[src/rtl/quad_enc_speed.sv]
// quad_enc_speed: wheel encoder front end.
// Synchronises and glitch-filters the raw SA/SB Hall channels and decodes
// them in X4 quadrature. Outputs signed position, direction and a per-window
// signed rotation count used as speed feedback.
// Optional build macro: QUAD_ENC_ERR_CNT_EN enables the saturating
// illegal-transition counter on err_cnt. Without it, err_cnt is tied to zero.
module quad_enc_speed #(
  parameter int unsigned CLK_FREQ  = 200_000_000,
  parameter int unsigned SAMPLE_HZ = 100,
  parameter int unsigned FILT_LEN  = 8
) (
  input  logic               clk200M,
  input  logic               rstn,
  input  logic               sa,
  input  logic               sb,
  input  logic               clr_pos,
  output logic signed [31:0] pos,
  output logic               dir,
  output logic signed [31:0] rot_v,
  output logic               rot_v_valid,
  output logic [15:0]        err_cnt
);

  localparam int unsigned       WIN       = CLK_FREQ / SAMPLE_HZ;
  localparam int unsigned       WCNT_W    = $clog2(WIN);
  localparam logic [WCNT_W-1:0] WCNT_LAST = WCNT_W'(WIN - 1);
  localparam logic [7:0]        FILT_LAST = 8'(FILT_LEN - 1);

  // Channel bit 1 is A, bit 0 is B throughout, so {fa,fb} == r_filt.
  logic [1:0]         w_raw;
  logic [1:0][2:0]    r_sync;
  logic [1:0][7:0]    r_fcnt;
  logic [1:0]         r_filt;
  logic [1:0]         r_prev;

  logic [1:0]         w_diff;
  logic               w_fwd;
  logic               w_rev;
  logic signed [31:0] w_step;
  logic signed [31:0] w_acc_next;

  logic signed [31:0] r_pos;
  logic               r_dir;
  logic [WCNT_W-1:0]  r_wcnt;
  logic signed [31:0] r_acc;
  logic signed [31:0] r_rot_v;
  logic               r_rot_v_valid;

  // Map a channel pair onto its position in the forward cycle 00,10,11,01.
  function automatic logic [1:0] phase_of(input logic [1:0] ab);
    logic [1:0] ph;
    case (ab)
      2'b00:   ph = 2'd0;
      2'b10:   ph = 2'd1;
      2'b11:   ph = 2'd2;
      default: ph = 2'd3;
    endcase
    return ph;
  endfunction

  assign w_raw = {sa, sb};

  // Three-flop synchroniser and stability filter for each channel.
  always_ff @(posedge clk200M) begin
    if (!rstn) begin
      r_sync <= '0;
      r_fcnt <= '0;
      r_filt <= '0;
    end else begin
      for (int unsigned c = 0; c < 2; c++) begin
        r_sync[c] <= {r_sync[c][1:0], w_raw[c]};
        if (r_sync[c][2] == r_filt[c]) begin
          r_fcnt[c] <= '0;
        end else if (r_fcnt[c] == FILT_LAST) begin
          r_filt[c] <= r_sync[c][2];
          r_fcnt[c] <= '0;
        end else begin
          r_fcnt[c] <= r_fcnt[c] + 8'd1;
        end
      end
    end
  end

  // Previous filtered state, refreshed every cycle including illegal jumps.
  always_ff @(posedge clk200M) begin
    if (!rstn) begin
      r_prev <= '0;
    end else begin
      r_prev <= r_filt;
    end
  end

  // Phase distance: +1 forward, -1 (3) reverse, 2 means both bits flipped.
  always_comb begin
    w_diff     = phase_of(r_filt) - phase_of(r_prev);
    w_fwd      = (w_diff == 2'd1);
    w_rev      = (w_diff == 2'd3);
    w_step     = '0;
    if (w_fwd) begin
      w_step = 32'sd1;
    end else if (w_rev) begin
      w_step = -32'sd1;
    end
    w_acc_next = r_acc + w_step;
  end

  // Absolute position; a clear wins over a step in the same cycle.
  always_ff @(posedge clk200M) begin
    if (!rstn) begin
      r_pos <= '0;
    end else if (clr_pos) begin
      r_pos <= '0;
    end else begin
      r_pos <= r_pos + w_step;
    end
  end

  // Direction of the most recent legal step.
  always_ff @(posedge clk200M) begin
    if (!rstn) begin
      r_dir <= 1'b0;
    end else if (w_fwd) begin
      r_dir <= 1'b1;
    end else if (w_rev) begin
      r_dir <= 1'b0;
    end
  end

  // Sampling window: accumulate steps, publish and restart on the last cycle.
  always_ff @(posedge clk200M) begin
    if (!rstn) begin
      r_wcnt        <= '0;
      r_acc         <= '0;
      r_rot_v       <= '0;
      r_rot_v_valid <= 1'b0;
    end else if (r_wcnt == WCNT_LAST) begin
      r_wcnt        <= '0;
      r_acc         <= '0;
      r_rot_v       <= w_acc_next;
      r_rot_v_valid <= 1'b1;
    end else begin
      r_wcnt        <= r_wcnt + 1'b1;
      r_acc         <= w_acc_next;
      r_rot_v_valid <= 1'b0;
    end
  end

  assign pos         = r_pos;
  assign dir         = r_dir;
  assign rot_v       = r_rot_v;
  assign rot_v_valid = r_rot_v_valid;

`ifdef QUAD_ENC_ERR_CNT_EN
  logic        w_illegal;
  logic [15:0] r_err_cnt;

  assign w_illegal = (w_diff == 2'd2);

  // Saturating count of transitions where both channels moved together.
  always_ff @(posedge clk200M) begin
    if (!rstn) begin
      r_err_cnt <= '0;
    end else if (w_illegal && (r_err_cnt != '1)) begin
      r_err_cnt <= r_err_cnt + 16'd1;
    end
  end

  assign err_cnt = r_err_cnt;
`else
  assign err_cnt = '0;
`endif

endmodule

[config.mk]
export PLATFORM = ihp-sg13g2
export DESIGN_NAME = quad_enc_speed
export DESIGN_NICKNAME = d
export VERILOG_FILES = /design/src/rtl/quad_enc_speed.sv
export SDC_FILE = /design/constraint.sdc
export NUM_CORES = 1
export LEC_CHECK = 0
export ABC_AREA = 0
export BUFFER_PORTS_ARGS = -buffer_cell sg13g2_buf_4
export CAP_MARGIN = 0
export CORE_UTILIZATION = 57
export CTS_CLUSTER_DIAMETER = 60
export CTS_CLUSTER_SIZE = 5
export DETAILED_ROUTE_END_ITERATION = 7
export PLACE_DENSITY = 0.87
export RECOVER_POWER = 25
export SKIP_LAST_GASP = 1
export SYNTH_ARGS = -nofsm -noshare
export SYNTH_HDL_FRONTEND = slang
export SYNTH_SLANG_ARGS = --single-unit
[constraint.sdc]
create_clock -name clk200M -period 1.9 [get_ports clk200M]
set_input_delay 0.285 -clock clk200M [delete_from_list [all_inputs] [get_ports clk200M]]
set_output_delay 0.285 -clock clk200M [all_outputs]
set_load 0.02 [all_outputs]
==> results.py, run 1 <==
metrics = {
    "setup_path": {
        "crit_required_ns": 2.13,
        "cpPeakStageDelay_ns": 0.23,
        "path_common_cell": "buf_1",
        "end_kind": "flop",
        "cp_max_fo": 7,
        "worstSetupPathType": "reg2reg",
        "critPathSlowestCell": "buf_1",
        "ff2ff_setup_slack_ns": 0.13,
        "cp-start-kind": "flop",
        "path_cells": "xor2_1, buf_2, buf_1, nor2_1, buf_1, buf_1, nand4_1, a21o_1, a21oi_1",
        "critical_path_arrival_ns": 2.00,
    },
    "sta": {
        "tns_ns": 0,
        "slew_viol_final": 0,
        "drv_fanout": 1,
        "finalCritPeriodShare": 0.932,
        "fin_crit_ns": 1.77,
        "slew_headroom": 0.853,
        "fmax_mhz": 565,
        "worst_pin_slew_ns": 0.368,
        "clock_skew_ns": 0.0132,
        "finalSetupViolCount": 0,
        "rsz0062_at_grt": "no",
        "hold_viol": 0,
    },
    "final_layout": {
        "synthToLayoutAreaGrowth_pct": 23.2,
        "diodes": 0,
        "fin_util": 0.724,
        "nNetsFinal": 1163,
        "layout-drive-gt1-share": 0.0880,
    },
    "synth": {
        "synth_compound_area_frac": 0.0629,
        "synth_area_leaders": "dfrbpq_1 49%, xnor2_1 6.4%, nor2_1 6.4%",
        "synth_comb_area_leader": "simple AND/OR/NAND/NOR gates",
        "synth_warnings": 1,
        "syn_area_mm2": 0.0145,
        "synth_cell_type_count": 35,
        "synthTopCellsByCount": "145 x dfrbpq_1, 127 x nor2_1, 71 x buf_1",
        "synth-simple-area-share": 0.272,
        "ys_seq_elements": 145,
        "yosysSeqAreaShare": 0.491,
        "syn-instance-count": 895,
        "synth.avg_cell_area_um2": 16.2,
        "synth_mux_area_frac": 0.0138,
        "synth.largest_area_cell": "dfrbpq_1",
        "yosysMostFrequentCell": "dfrbpq_1",
        "ys_dominant_reg_cell": "dfrbpq_1",
        "synth_top_cell_area_share": 0.491,
        "synth_xor_area_frac": 0.101,
    },
    "clock_tree": {
        "ctsHoldBuffers": 0,
        "clkSinkCount": 145,
        "cts_tree": "built",
        "cts-root-buf": "buf_8",
        "cts_max_path_buffers": 3,
        "htreeDepth": 5,
        "numCtsBuffers": 49,
        "clock_latency_ns": 0.37,
        "path_clk_slew_ns": 0.02,
    },
    "die": {
        "die-width_um": 194,
        "die_h_um": 194,
        "ios": 87,
        "core_area_mm2": 0.0246,
        "nWellTaps": 0,
        "start_util": 0.588,
        "die_area_mm2": 0.0378,
        "rows": 41,
    },
    "power_and_ir_drop": {
        "p_per_area_mw_per_mm2": 441,
        "vdd_ir_drop_max_mv": 8.38,
        "leakage_uw": 0.540,
    },
    "grt": {
        "grt_max_degree": 17,
        "grt_pass1_vias": 6574,
        "grt_usage": 0.0931,
        "grt_pass1_wl_mm": 41.3,
        "grt_overflow": 0,
        "grt_antenna_before_repair": 0,
    },
    "drt": {
        "wire_per_inst_um": 21.8,
        "vias": 6556,
        "dr.first_iter.drc_count": 471,
        "wl_mm": 25.5,
        "viasPerCell": 5.60,
        "final_antenna_net_count": 0,
        "drt_first_pass_iters": 5,
        "drc": 0,
    },
    "run_status": {
        "violations": "fanout limit",
        "status": "finished with violations",
    },
    "placed_design": {
        "io_buffer_count": 70,
        "routabilityCongestion": 0.476,
        "dp.final_hpwl_mm": 19.3,
    },
    "hold_path": {
        "worstHoldPathType": "in2reg",
    },
    "run": {
        "drv_cap": 0,
    },
}
[worst max-delay path: cells and delay by family (launching register included)]
family | cells | cell delay (ns)
buffers and inverters | 4 | 0.65
AO/OA/AOI/OAI | 2 | 0.23
AND/OR/NAND/NOR | 2 | 0.38
flip-flops | 1 | 0.21
XOR/XNOR | 1 | 0.15
[metrics by stage]
| step | setup slack (ns) | cells | total power (µW) | hold WS, ns | cell area [µm²] |
|---|---|---|---|---|---|
| floorplan | 0.239 | 1054 | 4260 | 0.249 | 15600 |
| global placement | 0.151 | 1099 | 4270 | 0.251 | 16400 |
| detailed placement | 0.0968 | 1099 | 4280 | 0.254 | 16400 |
| CTS | 0.0705 | 1163 | 7890 | 0.0545 | 18000 |
| global route | 0.0173 | 1171 | 8070 | 0.0439 | 17800 |
| finish | 0.129 | 1171 | 7860 | 0.0697 | 17800 |
[kinds of logic (layout without fill, tap and decap cells)]
group           after synthesis  count (layout)
flops                       145             145
simple gates                432             432
other cells                   2             161
xor+xnor                    101             101
compound gates               92              92
buf+inv                     112             229
mux                          11              11
[layout make-up]
class | count | area, µm²
Clock inverter | 15 | 81.6
Inverter | 26 | 142
Clock buffer | 49 | 1500
Fill cell | 1092 | 6800
Sequential cell | 145 | 7100
Tie cell | 161 | 1170
Multi-Input combinational cell | 636 | 6540
Timing Repair Buffer | 139 | 1290
[power breakdown]
| group | total (µW) | internal (µW) | switching (µW) |
|---|---|---|---|
| logic | 97.7 | 15.5 | 82.1 |
| registers | 4150 | 4150 | 4.56 |
| clock network | 3610 | 2520 | 1090 |
| total | 7860 | 6680 | 1180 |
[sequential cells by signal, indices dropped and copies added, names as in the netlist, 2 cells and up]
signal and count:
pos 32, r_filt 2, rot_v 32, r_prev 2, r_sync 6, r_fcnt 16, r_wcnt 21, r_acc 32
[final timing paths]
path             start        end  depth (start not counted)
max          r_filt[1]    pos[28]                          9
min reg2reg  r_sync[1]  r_sync[2]                          1
max reg2reg  r_filt[1]    pos[28]                          9
min                 sb  r_sync[0]                          2
[metal layers]
layer   vias to the layer above  GRT usage  share of wire  routed length [µm]
Metal5                        -          0              0                   0
Metal4                        0          0          0.039                 994
Metal2                     2854      0.248           0.56               14200
Metal1                     3493          -              -                   -
Metal3                      209      0.136           0.40               10300
[what timing repair did]
action,4_1_cts,5_1_grt
gates resized for setup,0,3
setup buffers,0,8
endpoints found under the setup margin,0,28
[cells in the final DEF, fill, tap and decap left out, drive strengths merged]
cell type	count
nand2	58
nand3	39
a21o	12
or3	11
nand2b	7
or2	19
and2	48
nor2b	4
and3	11
a22oi	14
dfrbpq	145
nor3	30
xor2	37
nor2	127
mux2	11
nand4	37
inv	41
xnor2	64
nand3b	2
a21oi	28
nor4	16
or4	13
buf	188
tiehi	145
tielo	16
and4	10
o21ai	38
Power figures use the tool's default switching activity.
==> run 2: changes to the inputs <==
--- a/config.mk
+++ b/config.mk
@@ -8,11 +8,11 @@
 export ABC_AREA = 0
 export BUFFER_PORTS_ARGS = -buffer_cell sg13g2_buf_4
 export CAP_MARGIN = 0
-export CORE_UTILIZATION = 57
+export CORE_UTILIZATION = 54
 export CTS_CLUSTER_DIAMETER = 60
 export CTS_CLUSTER_SIZE = 5
 export DETAILED_ROUTE_END_ITERATION = 7
-export PLACE_DENSITY = 0.87
+export PLACE_DENSITY = 0.79
 export RECOVER_POWER = 25
 export SKIP_LAST_GASP = 1
 export SYNTH_ARGS = -nofsm -noshare
==> constraint.sdc (replaced) <==
create_clock -name clk200M -period 1.45 [get_ports clk200M]
set_input_delay 0.2175 -clock clk200M [delete_from_list [all_inputs] [get_ports clk200M]]
set_output_delay 0.2175 -clock clk200M [all_outputs]
set_load 0.02 [all_outputs]
==> run 2 against run 1 <==
The run ends with fanout limit, setup timing unresolved. Fmax rose by 4.5%. Die area rose by 4.5%. Combinational power rose by 60%. Clock skew fell by 0.0061 ns. Largest cell class unchanged. Sequential power rose by 31%. Sequential share of layout area fell by 3.6 points. Power rose by 32%. Non-clock buffer count rose by 161. Global-route usage rose by 0.46 points. Clock power rose by 32%.
==> results.py, run 2 (synthesis results as in run 1) <==
metrics = {
    "run_status": {
        "status": "finished with violations",
        "violations": "fanout limit, setup timing",
    },
    "drt": {
        "viasPerCell": 5.46,
        "dr.first_iter.drc_count": 625,
        "vias": 7270,
        "drt_first_pass_iters": 4,
        "final_antenna_net_count": 0,
        "wire_per_inst_um": 22.4,
        "drc": 0,
        "wl_mm": 29.8,
    },
    "sta": {
        "clock_skew_ns": 0.00715,
        "finalSetupViolCount": 76,
        "drv_fanout": 1,
        "tns_ns": -9.64,
        "slew_viol_final": 0,
        "finalCritPeriodShare": 1.17,
        "rsz0062_at_grt": "yes",
        "worst_pin_slew_ns": 0.321,
        "hold_ws_ns": 0.0370,
        "fmax_mhz": 590,
        "hold_viol": 0,
        "setup_ws_ns": -0.245,
        "fin_crit_ns": 1.70,
        "slew_headroom": 0.872,
    },
    "clock_tree": {
        "clock_latency_ns": 0.37,
        "cts_max_path_buffers": 3,
        "cts-root-buf": "buf_8",
        "htreeDepth": 5,
        "cts_tree": "built",
        "numCtsBuffers": 49,
        "clkSinkCount": 145,
        "path_clk_slew_ns": 0.03,
    },
    "placed_design": {
        "io_buffer_count": 70,
        "dp.final_hpwl_mm": 21.0,
        "routabilityCongestion": 0.473,
        "post_dp_cell_area_mm2": 0.0174,
    },
    "grt": {
        "grt_pass1_vias": 7214,
        "grt_overflow": 0,
        "metal3_usage": 0.144,
        "grt_max_degree": 17,
        "grt_antenna_before_repair": 0,
        "use_metal4": 0.00168,
        "grt_pass1_wl_mm": 45.6,
        "grt_busiest_layer": "Metal2",
        "metal2_usage": 0.257,
        "grt_usage": 0.0978,
    },
    "final_layout": {
        "final_common_cell": "buf_1",
        "fin_util": 0.757,
        "final_cell_mix": "192 x buf_1, 145 x tiehi, 141 x dfrbpq_1",
        "fin_area_mm2": 0.0196,
        "layout-drive-gt1-share": 0.163,
        "diodes": 0,
        "nNetsFinal": 1324,
        "multi_input_area_mm2": 0.00679,
        "fill_cells": 1088,
        "ff_latch_area_mm2": 0.00711,
        "synthToLayoutAreaGrowth_pct": 35.5,
    },
    "die": {
        "ios": 87,
        "rows": 42,
        "core_area_mm2": 0.0259,
        "die-width_um": 199,
        "die_area_mm2": 0.0395,
        "start_util": 0.559,
        "die_h_um": 199,
        "nWellTaps": 0,
    },
    "power_and_ir_drop": {
        "p_per_area_mw_per_mm2": 527,
        "vdd_ir_drop_max_mv": 14.0,
        "leakage_uw": 0.535,
        "fin_total_pwr_uw": 10300,
    },
    "setup_path": {
        "end_kind": "flop",
        "cp-start-kind": "flop",
        "cp_max_fo": 4,
        "worstSetupPathType": "reg2reg",
        "crit_required_ns": 1.70,
        "critical_path_arrival_ns": 1.95,
    },
    "run": {
        "drv_cap": 0,
    },
    "hold_path": {
        "worstHoldPathType": "in2reg",
    },
}
run 2: cell type report:
class,count,area share
clock buffers,49,0.0767
clock inverters,15,0.00416
inverters,26,0.00750
multi-input cells,636,0.346
flip-flops and latches,145,0.363
tie cells,161,0.0596
repair buffers,300,0.143
run 2: timing repair:
item,in CTS,in global routing
setup endpoints to repair,77,93
cloned,0,0
resized for setup,31,62
hold endpoints to repair,2,0
setup buffers,32,31
hold buffers,2,0
pin swaps,53,61
run 2: metrics by stage:
stage | setup slack, ns | cells
global route | -0.359 | 1332
CTS | -0.127 | 1312
detailed placement | -0.201 | 1216
floorplan | -0.206 | 1054
global placement | -0.117 | 1216
finish | -0.245 | 1332
run 2: where the power goes:
part / internal [µW] / switching (µW)
registers: 5440 / 4.43
logic: 37.5 / 119
clock network: 3300 / 1450
run 2: path summary, 6_finish.rpt:
path	start	to	slack [ns]	cells past startpoint
worst max-delay path	r_prev[0]	r_acc[13]	-0.25	13
worst min-delay path	rstn	r_sync[2]	0.04	2
worst max register to register	r_prev[0]	r_acc[13]	-0.25	13
worst min register to register	r_sync[1]	r_sync[2]	0.26	1
run 2: layer usage:
layer	routed length [µm]	up-vias
Metal5	1	-
Metal4	1210	4
Metal3	11800	206
Metal2	16700	3236
Metal1	-	3824
run 2: worst max-delay path, stage by stage (launching register included):
cell	delay [ns]
dfrbpq_1	0.19
xor2_1	0.17
buf_2	0.15
nand3_1	0.16
buf_1	0.11
buf_2	0.08
and3_2	0.12
buf_1	0.08
buf_2	0.08
a21oi_2	0.06
xnor2_1	0.09
buf_2	0.12
buf_2	0.08
and2_1	0.08
==> run 3: changes to the inputs <==
--- a/config.mk
+++ b/config.mk
@@ -6,13 +6,14 @@
 export NUM_CORES = 1
 export LEC_CHECK = 0
 export ABC_AREA = 0
-export BUFFER_PORTS_ARGS = -buffer_cell sg13g2_buf_4
+export BUFFER_PORTS_ARGS = -buffer_cell sg13g2_buf_2
 export CAP_MARGIN = 0
+export CORE_MARGIN = 20
 export CORE_UTILIZATION = 54
 export CTS_CLUSTER_DIAMETER = 60
 export CTS_CLUSTER_SIZE = 5
 export DETAILED_ROUTE_END_ITERATION = 7
-export PLACE_DENSITY = 0.79
+export PLACE_DENSITY_LB_ADDON = 0.15
 export RECOVER_POWER = 25
 export SKIP_LAST_GASP = 1
 export SYNTH_ARGS = -nofsm -noshare
==> run 3 against run 2 <==
The flow still finishes with violations (fanout limit, setup timing). Utilization shrank 2.4 points. Die area grew 5.1%. Clock power shrank 0.8%. Critical endpoint is now r_acc[27]. Design area shrank 3.1%. Clock-buffer cell count is the same. Largest power group unchanged. Routed wire length shrank 9.8%.
==> results.py, run 3 (synthesis results as in run 1) <==
metrics = {
    "setup_path": {
        "worstReg2RegEnd": "r_acc[27]",
        "timing.rr.start": "r_prev[0]",
        "cp_max_fo": 7,
        "critical_path_arrival_ns": 1.86,
        "cp-start-kind": "flop",
        "worstSetupPathType": "reg2reg",
        "ff2ff_setup_slack_ns": -0.16,
        "cpPeakStageDelay_ns": 0.18,
        "crit_required_ns": 1.70,
        "critPathSlowestCell": "dfrbpq_1",
        "end_kind": "flop",
        "rr_worst_depth": 10,
        "path_common_cell": "buf_2",
        "path_cells": "xor2_1, buf_4, nand3_1, buf_2, nor4_2, a22oi_1, buf_2, nor3_2, nor2b_1, mux2_1",
    },
    "drt": {
        "dr.first_iter.drc_count": 309,
        "drc": 0,
        "wl_mm": 26.9,
        "viasPerCell": 5.27,
        "drt_first_pass_iters": 4,
        "vias": 6851,
        "final_antenna_net_count": 0,
        "wire_per_inst_um": 20.7,
    },
    "grt": {
        "grt_pass1_vias": 7053,
        "grt_max_degree": 17,
        "grt_overflow": 0,
        "grt_antenna_before_repair": 0,
        "grt_usage": 0.0867,
        "grt_pass1_wl_mm": 43.1,
    },
    "hold_path": {
        "min_from": "clr_pos",
        "worstHoldPathType": "in2reg",
        "whs_path_depth": 3,
        "min_to": "pos[0]",
    },
    "clock_tree": {
        "clkSinkCount": 145,
        "numCtsBuffers": 49,
        "path_clk_slew_ns": 0.02,
        "cts_tree": "built",
        "htreeDepth": 5,
        "clock_latency_ns": 0.37,
        "cts-root-buf": "buf_8",
        "cts_max_path_buffers": 3,
    },
    "sta": {
        "fmax_mhz": 621,
        "fin_crit_ns": 1.61,
        "drv_fanout": 1,
        "finalCritPeriodShare": 1.11,
        "setup_ws_ns": -0.159,
        "tns_ns": -5.13,
        "worst_pin_slew_ns": 0.253,
        "finalSetupViolCount": 68,
        "clock_skew_ns": 0.0108,
        "hold_viol": 0,
        "slew_viol_final": 0,
        "rsz0062_at_grt": "yes",
        "slew_headroom": 0.899,
    },
    "final_layout": {
        "ff_latch_area_mm2": 0.00710,
        "fin_util": 0.733,
        "multi_input_area_mm2": 0.00671,
        "fill_cells": 1192,
        "layout-drive-gt1-share": 0.145,
        "nNetsFinal": 1293,
        "layout.cells.non_filler": 1301,
        "final_common_cell": "buf_1",
        "final_cell_mix": "169 x buf_1, 145 x dfrbpq_1, 145 x tiehi",
        "diodes": 0,
        "synthToLayoutAreaGrowth_pct": 31.2,
    },
    "placed_design": {
        "routabilityCongestion": 0.492,
        "dp.final_hpwl_mm": 20.5,
        "io_buffer_count": 70,
        "dp.cells": 1211,
    },
    "die": {
        "ios": 87,
        "die_area_mm2": 0.0415,
        "rows": 42,
        "core_area_mm2": 0.0259,
        "nWellTaps": 0,
        "die_h_um": 204,
        "start_util": 0.559,
        "die-width_um": 204,
    },
    "run": {
        "drv_cap": 0,
    },
    "run_status": {
        "violations": "fanout limit, setup timing",
        "status": "finished with violations",
    },
    "power_and_ir_drop": {
        "p_per_area_mw_per_mm2": 542,
        "leakage_uw": 0.549,
        "vdd_ir_drop_max_mv": 19.1,
    },
}
run 3: cell count changes in the layout (fill, tap and decap cells not counted), moves of 2 or more:
cell | previous run | this run
buf_4 | 49 | 10
dfrbpq_2 | 4 | 0
nor2_1 | 113 | 122
a21oi_2 | 15 | 6
dfrbpq_1 | 141 | 145
dlygate4sd2_1 | 2 | 0
buf_1 | 192 | 169
a21oi_1 | 13 | 22
buf_8 | 40 | 38
nor2_2 | 14 | 5
buf_2 | 47 | 83
run 3: metal layers:
layer,up-vias,wire length (µm),GRT usage
Metal1,3757,-,-
Metal2,2962,15100,0.220
Metal3,132,11000,0.135
Metal4,0,745,0.00106
Metal5,-,0,0
run 3: repair_timing:
action,CTS,global route
pin swaps,45,43
setup buffers,17,15
resized for setup,30,22
hold buffers,2,0
hold endpoints to repair,2,0
setup endpoints to repair,78,96
run 3: worst max-delay path by stage:
| stage | startpoint | endpoint | slack, ns | cells past startpoint |
|---|---|---|---|---|
| final | r_prev[0] | r_acc[27] | -0.16 | 10 |
| after global routing | r_prev[0] | pos[29] | -0.26 | 8 |
| after CTS | r_prev[0] | pos[21] | -0.08 | 9 |
| after detailed placement | r_filt[0] | pos[30] | -0.17 | 9 |
| after global placement | r_filt[1] | pos[27] | -0.12 | 8 |
| after floorplan | r_filt[1] | pos[30] | -0.21 | 9 |
run 3: area by class of cell:
cell class,count,area share
clock buffer,49,0.0792
inverter,26,0.00774
multi-input combinational,636,0.353
tie,161,0.0615
sequential,145,0.374
clock inverter,15,0.00430
timing repair buffer,269,0.120
run 3: critical path: cells and delay by family (launching register included):
| kind | cells | cell delay [ns] |
|---|---|---|
| XOR/XNOR | 1 | 0.18 |
| buffers and inverters | 3 | 0.42 |
| multiplexers | 1 | 0.13 |
| flip-flops | 1 | 0.18 |
| AO/OA/AOI/OAI | 1 | 0.17 |
| AND/OR/NAND/NOR | 4 | 0.43 |
run 3: through the flow:
| stage | power, µW | hold slack [ns] | instance area (µm²) | worst slack, ns |
|---|---|---|---|---|
| 2_1_floorplan | 5590 | 0.249 | 15700 | -0.206 |
| 3_3_place_gp | 5620 | 0.250 | 17000 | -0.119 |
| 3_5_place_dp | 5620 | 0.253 | 17000 | -0.166 |
| 4_1_cts | 10300 | 0.0656 | 18900 | -0.0849 |
| 5_1_grt | 10600 | 0.0672 | 19000 | -0.257 |
| 6_report | 10300 | 0.0859 | 19000 | -0.159 |
run 3: power by group:
group          total (µW)  internal [µW]  switching [µW]
registers            5440           5440            3.44
clock network        4710           3300            1410
logic                 151           36.3             114
